File: config.mk
export PLATFORM = ihp-sg13g2
export DESIGN_NAME = instruction_feeder
export DESIGN_NICKNAME = d
export VERILOG_FILES = /design/src/rtl/instruction_feeder.sv
export SDC_FILE = /design/constraint.sdc
export NUM_CORES = 1
export LEC_CHECK = 0
export BUFFER_PORTS_ARGS = -buffer_cell sg13g2_buf_4
export CAP_MARGIN = 20
export CORE_UTILIZATION = 37
export DETAILED_ROUTE_END_ITERATION = 8
export SLEW_MARGIN = 40
export SYNTH_ARGS = -nofsm -noshare
export SYNTH_HDL_FRONTEND = slang
export SYNTH_SLANG_ARGS = --single-unit
File: constraint.sdc
create_clock -name clock -period 1.36 [get_ports clock]
set_input_delay 0.136 -clock clock [delete_from_list [all_inputs] [get_ports clock]]
set_output_delay 0.136 -clock clock [all_outputs]
set_load 0.005 [all_outputs]
File: src/rtl/instruction_feeder.sv
// Debounced push/step key front end feeding an 8-word instruction FIFO into the processor.
// Optional INSTR_FEEDER_REPLAY_EN adds a `replay` input that recirculates issued words.
module instruction_feeder #(
    parameter int WIDTH           = 8,
    parameter int DEPTH           = 8,
    parameter int DEBOUNCE_CYCLES = 4
) (
    input  logic                       clock,
    input  logic                       reset,
    input  logic                       push_key,
    input  logic                       step_key,
`ifdef INSTR_FEEDER_REPLAY_EN
    input  logic                       replay,
`endif
    input  logic [WIDTH-1:0]           instruction_in,
    output logic [WIDTH-1:0]           instruction_out,
    output logic                       proc_step,
    output logic [$clog2(DEPTH+1)-1:0] count,
    output logic                       full,
    output logic                       empty,
    output logic                       overflow
);

    localparam int CW   = $clog2(DEPTH + 1);
    localparam int PW   = $clog2(DEPTH);
    localparam int DW   = $clog2(DEBOUNCE_CYCLES + 1);
    localparam int PUSH = 0;
    localparam int STEP = 1;

    typedef enum logic [1:0] {IDLE, LOAD, STROBE, RELEASE} state_t;

    state_t           state_q, state_d;
    logic [1:0]       sync1_q, sync2_q;
    logic [1:0]       level_q, level_d;
    logic [1:0]       press_evt;
    logic [DW-1:0]    db_cnt_q [2];
    logic [DW-1:0]    db_cnt_d [2];
    logic [WIDTH-1:0] mem [DEPTH];
    logic [PW-1:0]    wr_ptr_q, wr_ptr_d;
    logic [PW-1:0]    rd_ptr_q, rd_ptr_d;
    logic [PW-1:0]    push_addr;
    logic [CW-1:0]    count_q, count_d;
    logic             overflow_q, overflow_d;
    logic [WIDTH-1:0] instr_q, instr_d;
    logic             do_pop;
    logic             replay_wr;
    logic             push_ok;

    // A key level only flips after DEBOUNCE_CYCLES consecutive disagreeing samples.
    always_comb begin
        for (int i = 0; i < 2; i++) begin
            level_d[i]  = level_q[i];
            db_cnt_d[i] = '0;
            if (sync2_q[i] != level_q[i]) begin
                if (db_cnt_q[i] == DW'(DEBOUNCE_CYCLES - 1)) begin
                    level_d[i] = ~level_q[i];
                end else begin
                    db_cnt_d[i] = db_cnt_q[i] + DW'(1);
                end
            end
            press_evt[i] = level_q[i] & ~level_d[i];
        end
    end

    always_comb begin
        state_d = state_q;
        case (state_q)
            IDLE:    if (press_evt[STEP] && count_q != '0) state_d = LOAD;
            LOAD:    state_d = STROBE;
            STROBE:  state_d = RELEASE;
            RELEASE: if (level_q[STEP]) state_d = IDLE;
            default: state_d = IDLE;
        endcase
    end

    always_comb begin
        proc_step = (state_q == STROBE);
    end

    // A pop frees a slot in the same cycle, so a push while full still fits unless replay refills it.
    always_comb begin
        do_pop = (state_q == LOAD);
`ifdef INSTR_FEEDER_REPLAY_EN
        replay_wr = do_pop & replay;
`else
        replay_wr = 1'b0;
`endif
        push_ok    = press_evt[PUSH] & ((count_q != CW'(DEPTH)) | (do_pop & ~replay_wr));
        push_addr  = wr_ptr_q + PW'(replay_wr);
        wr_ptr_d   = wr_ptr_q + PW'(replay_wr) + PW'(push_ok);
        rd_ptr_d   = rd_ptr_q + PW'(do_pop);
        count_d    = count_q + CW'(push_ok) - CW'(do_pop & ~replay_wr);
        overflow_d = overflow_q | (press_evt[PUSH] & ~push_ok);
        instr_d    = do_pop ? mem[rd_ptr_q] : instr_q;
    end

    always_ff @(posedge clock or posedge reset) begin
        if (reset) begin
            state_q    <= IDLE;
            sync1_q    <= 2'b11;
            sync2_q    <= 2'b11;
            level_q    <= 2'b11;
            db_cnt_q   <= '{default: '0};
            wr_ptr_q   <= '0;
            rd_ptr_q   <= '0;
            count_q    <= '0;
            overflow_q <= 1'b0;
            instr_q    <= '0;
        end else begin
            state_q    <= state_d;
            sync1_q    <= {step_key, push_key};
            sync2_q    <= sync1_q;
            level_q    <= level_d;
            db_cnt_q   <= db_cnt_d;
            wr_ptr_q   <= wr_ptr_d;
            rd_ptr_q   <= rd_ptr_d;
            count_q    <= count_d;
            overflow_q <= overflow_d;
            instr_q    <= instr_d;
        end
    end

    // Storage is not reset; stale words are unreachable once the pointers clear.
    always_ff @(posedge clock) begin
        if (replay_wr) mem[wr_ptr_q] <= mem[rd_ptr_q];
        if (push_ok)   mem[push_addr] <= instruction_in;
    end

    assign instruction_out = instr_q;
    assign count           = count_q;
    assign full            = (count_q == CW'(DEPTH));
    assign empty           = (count_q == '0);
    assign overflow        = overflow_q;

endmodule

==> flow_summary_export.csv, run 1 <==
group,metric,value,unit
outcome,status,"finished, violations left",
outcome,violations,"max-fanout violations",
clock_tree,cts_sinks,97,
timing,timing.final.hold_violations,0,
clock_tree,insertion_delay,0.30,ns
synth,synthDominantCellAreaShare,59.9,%
die,n_tap_cell,0,
clock_tree,max-clock-path-buffers,2,
timing,setup_violations,0,
timing,rsz0062_at_grt,"true",
timing,max_freq,771,MHz
power,power_frac_seq,51.8,%
synth,netlist_top_cells_area,"dfrbpq_1, mux2_1, o21ai_1",
synth,yosysTopAreaCell,"dfrbpq_1",
timing,slew_viol_final,0,
hold_path,hold_depth,2,
die,start_util,37.9,%
setup_path,start_kind,"flip-flop",
setup_path,reg2reg_from,"db_cnt_q[3]",
setup_path,cpMostUsedCell,"buf_1",
synth,synth_comb_area_leader,"multiplexers",
synth,syn_area_per_cell,22.8,um^2
final_layout,finalInstanceArea,0.00995,mm^2
power,comb_power_share,21.8,%
hold_path,hold-path-endpoint,"mem[7][6]",
detailed_routing,wirelength,13.1,mm
detailed_routing,drt-pass1-iter-count,4,
timing,fin_skew,0.00948,ns
global_routing,grt_overflow,0,
clock_tree,cts_max_level,4,
final_layout,antennaDiodeCount,0,
power,switching_power,0.00222,W
synth,synth-seq-cells,97,
detailed_routing,ant_nets,0,
timing,tightest_slew,0.281,ns
timing,period_needed,1.30,ns
synth,yosysWarnings,1,
power,ir_drop,0.0143,V
clock_tree,cts_tree,"built",
placement,place_area,0.00898,mm^2
setup_path,worstPathRequired,1.53,ns
synth,ys.flop_type,"dfrbpq_1",
power,p_per_area,1020,mW/mm^2
die,die_h,181,um
placement,finalWeightedCongestion,0.467,
global_routing,grt_pass1_vias,3018,
global_routing,grtUsageTotal,5.44,%
die,die-area,0.0329,mm^2
flow_run,drv_cap,0,
setup_path,critPathCaptureType,"flip-flop",
synth,synth_xor_area_share,2.56,%
timing,timing.hold.ws,0.0591,ns
die,ioPinCount,28,
detailed_routing,drt-initial-drc-count,89,
synth,synthMuxAreaShare,19.4,%
setup_path,crit_chain,"nand3b_1 -> or2_1 -> buf_1 -> buf_1 -> buf_1 -> buf_1 -> buf_1 -> a22oi_1 -> xnor2_1",
setup_path,r2r-end,"count[2]",
final_layout,layout-drive-gt1-share,13.4,%
setup_path,r2r_slack,0.06,ns
synth,seq_area_frac_synth,59.9,%
power,leakage,759,nW
setup_path,path_class,"flip-flop to flip-flop",
setup_path,slowest_stage,"dfrbpq_1",
final_layout,area_delta_synth_final,25.4,%
final_layout,fillCellCount,1177,
die,die_w,181,um
global_routing,grt_pass1_wl,20.1,mm
placement,hpwl,9.35,mm
hold_path,worst_hold_path_type,"primary input to flip-flop",
synth,syn-instance-count,348,
die,std_cell_rows,38,
timing,drv_fanout,1,
detailed_routing,wl_per_cell,26.1,um
detailed_routing,viasPerCell,5.66,
synth,synth_cell_types,28,
global_routing,grt_max_degree,17,
setup_path,reg2regPathDepth,9,
detailed_routing,drc,0,
global_routing,antenna_found_initial,0,
timing,slew-limit-headroom,88.8,%
timing,min_period_over_period,95.3,%
placement,io_buffers,27,
clock_tree,cts_root_buffer,"buf_8",
hold_path,hp-start,"instruction_in[6]",
power,p_sw_share,21.9,%
die,core_area,0.0210,mm^2
clock_tree,cts_buffers,17,
setup_path,worst-path-max-fanout,4,
power,power.internal,0.00789,W
detailed_routing,vias,2837,
synth,synthSimpleGateAreaFrac,10.3,%
synth,synth-compound-area-share,5.37,%
setup_path,worstPathArrival,1.47,ns
setup_path,cpPeakStageDelay,0.21,ns
power,clkPwrFrac,26.4,%
synth,synth_area,0.00794,mm^2
clock_tree,path_clk_slew,0.03,ns
final_layout,fin_nets,500,
-- Yosys cell counts (3+ instances only) --
cell and number:
dfrbpq_1 97, mux2_1 67, o21ai_1 40, nand2b_1 37, buf_1 15, xnor2_1 14
nand2_1 12, nor2_1 9, mux4_1 8, buf_2 6, inv_1 5, nand4_1 5
and2_1 4, nand3_1 4, a21oi_1 3, nor2b_1 3, nor4_1 3
-- worst max-delay path, delay by kind of cell, from the launching register on --
kind / cells / cell delay [ns]
flip-flops: 1 / 0.21
XOR/XNOR: 1 / 0.11
AO/OA/AOI/OAI: 1 / 0.09
AND/OR/NAND/NOR: 2 / 0.41
buffers and inverters: 5 / 0.33
-- layout make-up --
type                       instances  area (um^2)  area share, %
clock buffer                      17          749           7.53
clock inverter                    15         81.6          0.820
inverter                           5         27.2          0.273
multi-input combinational        224         3000           30.1
sequential                        97         4750           47.7
tie                               64          464           4.67
timing repair buffer              79          882           8.86
-- worst max-delay path by stage --
| stage | cells past startpoint | endpoint | startpoint |
|---|---|---|---|
| after floorplan | 4 | mem[5][0] | db_cnt_q[3] |
| after global placement | 6 | mem[3][7] | db_cnt_q[3] |
| after detailed placement | 6 | mem[3][6] | db_cnt_q[3] |
| after CTS | 6 | mem[3][6] | db_cnt_q[3] |
| after global routing | 5 | mem[5][2] | db_cnt_q[3] |
| final | 9 | count[2] | db_cnt_q[3] |
-- routing by layer --
layer | vias up | track usage (%) | wire length, um
Metal4 | 0 | 0 | 84
Metal5 | - | 0 | 0
Metal3 | 20 | 9.01 | 6000
Metal2 | 1279 | 13.2 | 6980
Metal1 | 1538 | - | -
-- per-stage QoR --
stage	TNS [ns]	utilization (%)	cells	power [W]	worst slack, ns
2_1_floorplan	0	-	411	0.00663	0.134
3_3_place_gp	0	42.9	461	0.00739	0.0277
3_5_place_dp	0	42.9	461	0.00746	0.0480
4_1_cts	0	47.0	495	0.0102	0.0268
5_1_grt	-0.237	47.5	501	0.0105	-0.0388
6_report	0	47.5	501	0.0101	0.0635
-- kinds of logic after synthesis --
family / after synthesis
AOI/OAI and AO/OA: 46
and+or+nand+nor: 88
xor gates and xnor gates: 14
other: 1
muxes: 76
DFF: 97
buffers and inverters: 26
-- layout by cell type (no fill, tap or decap), types with 3 or more instances in the layout --
master,n
and2_1,4
a21oi_1,3
xnor2_1,14
buf_2,13
nand2b_1,36
nand2_1,12
mux2_1,67
nor2_1,8
mux4_1,8
buf_4,30
nand4_1,5
inv_1,20
o21ai_1,40
dfrbpq_1,97
nor4_1,3
nand3_1,4
buf_8,4
buf_16,16
nor2b_1,3
buf_1,31
tiehi,64
-- state kept, by name, summed over array words and instances, names as in the netlist --
signal,flops
sync1_q,2
rd_ptr_q,3
sync2_q,2
mem,64
overflow,1
level_q,2
state_q,2
instruction_out,8
wr_ptr_q,3
count,4
db_cnt_q,6
-- power by group through the flow --
stage	combinational [W]	clock (W)	sequential (W)
floorplan	0.00151	0	0.00512
global placement	0.00213	0	0.00526
detailed placement	0.00218	0	0.00528
CTS	0.00219	0.00272	0.00525
global route	0.00243	0.00282	0.00531
finish	0.00220	0.00267	0.00524
-- what timing repair did --
action | 4_1_cts | 5_1_grt
hold buffers | 2 | 0
endpoints found under the hold margin | 2 | 0
gates resized for setup | 0 | 16
setup endpoints to repair | 0 | 64
setup buffers | 0 | 6
Power figures use the tool's default switching activity.
==> inputs of run 2 (changes only) <==
- CORE_UTILIZATION: 37 -> 36
- PLACE_DENSITY_LB_ADDON: default -> 0.1
==> run 2 against run 1 <==
Net effect:
- the flow still finishes with violations (max-fanout violations)
- combinational power about the same
- wire length about the same
- core utilization fell by 1.0 points
- critical path depth down 4
- global-route usage is 0.072 points higher
- critical path type unchanged
- critical endpoint is now mem[5][3]
==> flow_summary_export.csv, run 2 (synthesized netlist as in run 1, its figures left out) <==
group,metric,value,unit
setup_path,cpPeakStageDelay,0.22,ns
detailed_routing,wl_per_cell,26.5,um
outcome,violations,"max-fanout violations",
timing,max_freq,780,MHz
final_layout,largest_reg_flops,64,
die,ioPinCount,28,
final_layout,regMostFlops,"mem",
flow_run,drv_cap,0,
setup_path,critPathCaptureType,"flip-flop",
clock_tree,cts_buffers,17,
hold_path,hold_depth,2,
outcome,status,"finished, violations left",
timing,drv_fanout,1,
global_routing,grt_pass1_vias,2957,
detailed_routing,ant_nets,0,
detailed_routing,drc,0,
setup_path,path_class,"flip-flop to flip-flop",
final_layout,utilization,46.5,%
timing,min_period_over_period,94.2,%
detailed_routing,wl_metal3,5.96,mm
setup_path,crit_chain,"nand3b_1 -> or2_1 -> nor4_2 -> buf_4 -> mux2_1",
setup_path,r2r-end,"mem[5][3]",
placement,post-place-ws,0.0222,ns
final_layout,fin_cells,493,
setup_path,r2r_slack,0.08,ns
detailed_routing,drt-initial-drc-count,95,
clock_tree,cts_sinks,97,
final_layout,layout_commonest_cell,"dfrbpq_1",
power,ir_drop,0.0134,V
placement,hpwl,9.32,mm
power,clkPwrFrac,26.5,%
timing,slew_viol_final,0,
timing,slew-limit-headroom,86.6,%
global_routing,grt_overflow,0,
global_routing,grtUsageTotal,5.51,%
die,n_tap_cell,0,
power,comb_power_share,21.7,%
setup_path,start_kind,"flip-flop",
power,switching_power,0.00217,W
global_routing,grt_max_degree,17,
setup_path,reg2regPathDepth,5,
power,p_per_area,1020,mW/mm^2
power,power_frac_seq,51.8,%
final_layout,layout-drive-gt1-share,12.4,%
power,leakage,774,nW
timing,timing.final.hold_violations,0,
setup_path,slowest_stage,"nor4_2",
power,p_sw_share,21.6,%
global_routing,grt_pass1_wl,20.3,mm
detailed_routing,wl_metal2,7.06,mm
clock_tree,cts_root_buffer,"buf_8",
die,core_area,0.0212,mm^2
detailed_routing,drt-pass1-iter-count,4,
die,std_cell_rows,38,
final_layout,area_delta_synth_final,24.4,%
final_layout,fin_nets,492,
hold_path,hold-path-endpoint,"mem[1][0]",
clock_tree,path_clk_slew,0.03,ns
final_layout,layout_common_cells,"dfrbpq_1, mux2_1, tiehi",
detailed_routing,wirelength,13.1,mm
clock_tree,max-clock-path-buffers,2,
die,die-area,0.0337,mm^2
timing,fin_skew,0.00437,ns
die,start_util,37.4,%
timing,tightest_slew,0.335,ns
global_routing,antenna_found_initial,0,
clock_tree,insertion_delay,0.29,ns
hold_path,hp-start,"instruction_in[0]",
setup_path,worstPathArrival,1.46,ns
setup_path,worst-path-max-fanout,6,
timing,layout_setup_ws,0.0787,ns
detailed_routing,vias,2702,
final_layout,finalInstanceArea,0.00987,mm^2
detailed_routing,viasPerCell,5.48,
final_layout,antennaDiodeCount,0,
die,die_w,183,um
setup_path,reg2reg_from,"db_cnt_q[3]",
hold_path,worst_hold_path_type,"primary input to flip-flop",
placement,place_area,0.00897,mm^2
power,power.internal,0.00788,W
timing,period_needed,1.28,ns
clock_tree,cts_max_level,4,
placement,io_buffers,27,
timing,setup_violations,0,
die,die_h,183,um
placement,post-place-cells,456,
setup_path,worstPathRequired,1.53,ns
detailed_routing,wl_metal4,33,um
clock_tree,cts_tree,"built",
placement,finalWeightedCongestion,0.452,
==> run 2: cell count changes in the layout (fill, tap and decap cells not counted), sizes merged <==
cell  before  now
buf       94   86
==> run 2: what timing repair did <==
action	CTS	global route
setup buffers	1	2
pin swaps	1	1
endpoints found under the setup margin	1	24
endpoints found under the hold margin	2	0
hold buffers	2	0
gates resized for setup	0	1
==> run 2: layer usage <==
metal | global-route usage [%] | share of wire, % | vias up
Metal2 | 13.3 | 54 | 1164
Metal3 | 9.19 | 46 | 11
Metal5 | 0 | 0 | -
Metal4 | 0 | 0.25 | 0
Metal1 | - | - | 1527
==> run 2: final cells by class <==
cell class,instances,area (um^2)
Clock buffer,17,749
Clock inverter,15,81.6
Fill cell,1233,11400
Inverter,5,27.2
Multi-Input combinational cell,224,2990
Sequential cell,97,4750
Tie cell,64,464
Timing Repair Buffer,71,809
==> run 2: worst max-delay path by stage <==
stage,startpoint,to,slack [ns]
detailed placement,count[1],mem[4][3],0.02
floorplan,db_cnt_q[3],mem[5][0],0.13
CTS,db_cnt_q[3],mem[5][3],0.03
global placement,count[2],mem[4][2],0.05
global route,db_cnt_q[3],mem[5][3],-0.02
finish,db_cnt_q[3],mem[5][3],0.08
==> run 2: through the flow <==
step           power [W]  setup TNS [ns]  hold slack, ns
2_1_floorplan    0.00663               0           0.184
3_3_place_gp     0.00743               0           0.185
3_5_place_dp     0.00745               0           0.185
4_1_cts           0.0102               0          0.0475
5_1_grt           0.0105         -0.0908          0.0426
6_report          0.0101               0          0.0629
==> run 2: power by group through the flow <==
stage / registers [W] / logic [W] / clock network (W)
CTS: 0.00522 / 0.00222 / 0.00272
finish: 0.00521 / 0.00218 / 0.00266
global placement: 0.00525 / 0.00218 / 0
detailed placement: 0.00524 / 0.00221 / 0
global route: 0.00527 / 0.00245 / 0.00282
floorplan: 0.00512 / 0.00151 / 0
==> run 2: worst max-delay path, delay by kind of cell (launching register included) <==
kind,cells,cell delay (ns)
AND/OR/NAND/NOR,3,0.57
flip-flops,1,0.21
buffers and inverters,1,0.20
multiplexers,1,0.18
==> inputs of run 3 (changes only) <==
- CELL_PAD_IN_SITES_DETAIL_PLACEMENT: default -> 0
- CELL_PAD_IN_SITES_GLOBAL_PLACEMENT: default -> 2
==> run 3 against run 2 <==
Net effect:
- the flow still finishes with violations (max-fanout violations)
- sequential share of layout area barely moved
- critical path depth increased by 2
- wire length increased by 3.8%
- worst hold slack better by 0.0016 ns
- first-iteration DRC count decreased by 6.3%
- maximum frequency up 1.6%
- critical path type unchanged
==> flow_summary_export.csv, run 3 (synthesized netlist as in run 1, its figures left out) <==
group,metric,value,unit
clock_tree,cts_max_level,4,
clock_tree,cts_root_buffer,"buf_8",
timing,fin_skew,0.00340,ns
power,power,0.0101,W
timing,period_needed,1.26,ns
outcome,violations,"max-fanout violations",
timing,timing.hold.ws,0.0645,ns
final_layout,layout-drive-gt1-share,12.4,%
final_layout,layout_commonest_cell,"dfrbpq_1",
placement,finalWeightedCongestion,0.450,
clock_tree,insertion_delay,0.29,ns
final_layout,area_delta_synth_final,24.3,%
outcome,status,"finished, violations left",
setup_path,worstPathRequired,1.54,ns
timing,setup_violations,0,
clock_tree,cts_tree,"built",
global_routing,antenna_found_initial,0,
detailed_routing,vias,2776,
setup_path,path_class,"flip-flop to flip-flop",
placement,hpwl,9.56,mm
global_routing,grt_max_degree,17,
detailed_routing,viasPerCell,5.63,
detailed_routing,wl_per_cell,27.5,um
final_layout,antennaDiodeCount,0,
timing,slew-limit-headroom,88.1,%
detailed_routing,drc,0,
setup_path,worst-path-max-fanout,8,
setup_path,start_kind,"flip-flop",
global_routing,metal2_usage,13.2,%
global_routing,metal3_usage,9.89,%
setup_path,worstPathArrival,1.44,ns
die,die_h,183,um
detailed_routing,drt-pass1-iter-count,4,
power,leakage,774,nW
global_routing,grt.busiest_layer,"Metal2",
clock_tree,path_clk_slew,0.03,ns
detailed_routing,wirelength,13.5,mm
global_routing,grt_pass1_wl,21.1,mm
power,ir_drop,0.0154,V
timing,max_freq,793,MHz
die,die-area,0.0337,mm^2
final_layout,largest_reg_flops,64,
global_routing,grtUsageTotal,5.69,%
detailed_routing,drt-initial-drc-count,89,
timing,timing.final.hold_violations,0,
die,std_cell_rows,38,
detailed_routing,ant_nets,0,
clock_tree,max-clock-path-buffers,2,
global_routing,grt_overflow,0,
timing,slew_viol_final,0,
timing,tightest_slew,0.299,ns
final_layout,fillCellCount,1225,
timing,min_period_over_period,92.7,%
final_layout,regMostFlops,"mem",
die,die_w,183,um
die,start_util,37.4,%
setup_path,critPathCaptureType,"flip-flop",
die,core_area,0.0212,mm^2
clock_tree,cts_buffers,17,
timing,drv_fanout,1,
clock_tree,cts_sinks,97,
hold_path,worst_hold_path_type,"primary input to flip-flop",
flow_run,drv_cap,0,
placement,io_buffers,27,
final_layout,fin_nets,492,
final_layout,layout_common_cells,"dfrbpq_1, mux2_1, tiehi",
final_layout,utilization,46.5,%
power,p_per_area,1020,mW/mm^2
timing,rsz0062_at_grt,"false",
die,ioPinCount,28,
die,n_tap_cell,0,
global_routing,grtUsagemetal4,0,%
global_routing,grt_pass1_vias,3066,
-- run 3: cell count changes in the layout (fill, tap and decap cells not counted) --
cell    previous run  this run
nor2_2             0         1
buf_4             34        33
nor2_1             9         8
buf_1             27        28
-- run 3: final timing paths --
kind                                        start                 end  slack [ns]  cells past startpoint
min in group asynchronous                   reset            count[0]        0.20                      2
worst max-delay path                   state_q[1]           mem[6][6]         0.1                      7
worst min-delay path            instruction_in[1]           mem[6][1]        0.06                      2
worst min register to register         sync1_q[0]          sync2_q[0]        0.19                      0
max in group asynchronous                   reset  instruction_out[2]        0.84                      4
worst max register to register         state_q[1]           mem[6][6]         0.1                      7
-- run 3: layout make-up --
type	count	area, um^2	share of cell area (%)
clock buffers	17	749	7.59
inverters	5	27.2	0.276
multi-input cells	224	2990	30.3
repair buffers	71	802	8.13
clock inverters	15	81.6	0.828
tie cells	64	464	4.71
flip-flops and latches	97	4750	48.2
-- run 3: timing repair --
item,in CTS,in global routing
hold buffers,2,0
hold endpoints to repair,2,0
setup endpoints to repair,17,21
gates resized for setup,1,1
setup buffers,1,3
pin swaps,2,3
-- run 3: layer usage --
metal / wire, um / part of all wire (%)
Metal4: 93 / 0.69
Metal2: 6950 / 51
Metal3: 6510 / 48
Metal5: 0 / 0
-- run 3: power breakdown --
group,switching [W],total [W],internal [W]
combinational,0.000979,0.00219,0.00121
clock,0.000889,0.00268,0.00179
sequential,0.000329,0.00518,0.00485
total,0.00220,0.0101,0.00786
-- run 3: through the flow --
stage / TNS (ns) / instances / instance area [um^2] / setup WS, ns
final: 0 / 493 / 9870 / 0.0988
after global routing: 0 / 493 / 9870 / 0.0158
after CTS: 0 / 490 / 9820 / 0.00612
after detailed placement: -0.556 / 455 / 8940 / -0.0973
after global placement: -0.254 / 455 / 8940 / -0.0448
after floorplan: 0 / 411 / 8390 / 0.134
-- run 3: critical path: stages, from the launching register on --
cell and delay (ns):
dfrbpq_1 0.20, nand2b_1 0.16, nand3_1 0.08, buf_4 0.11, buf_4 0.09, and4_1 0.16, buf_4 0.16, mux2_1 0.18
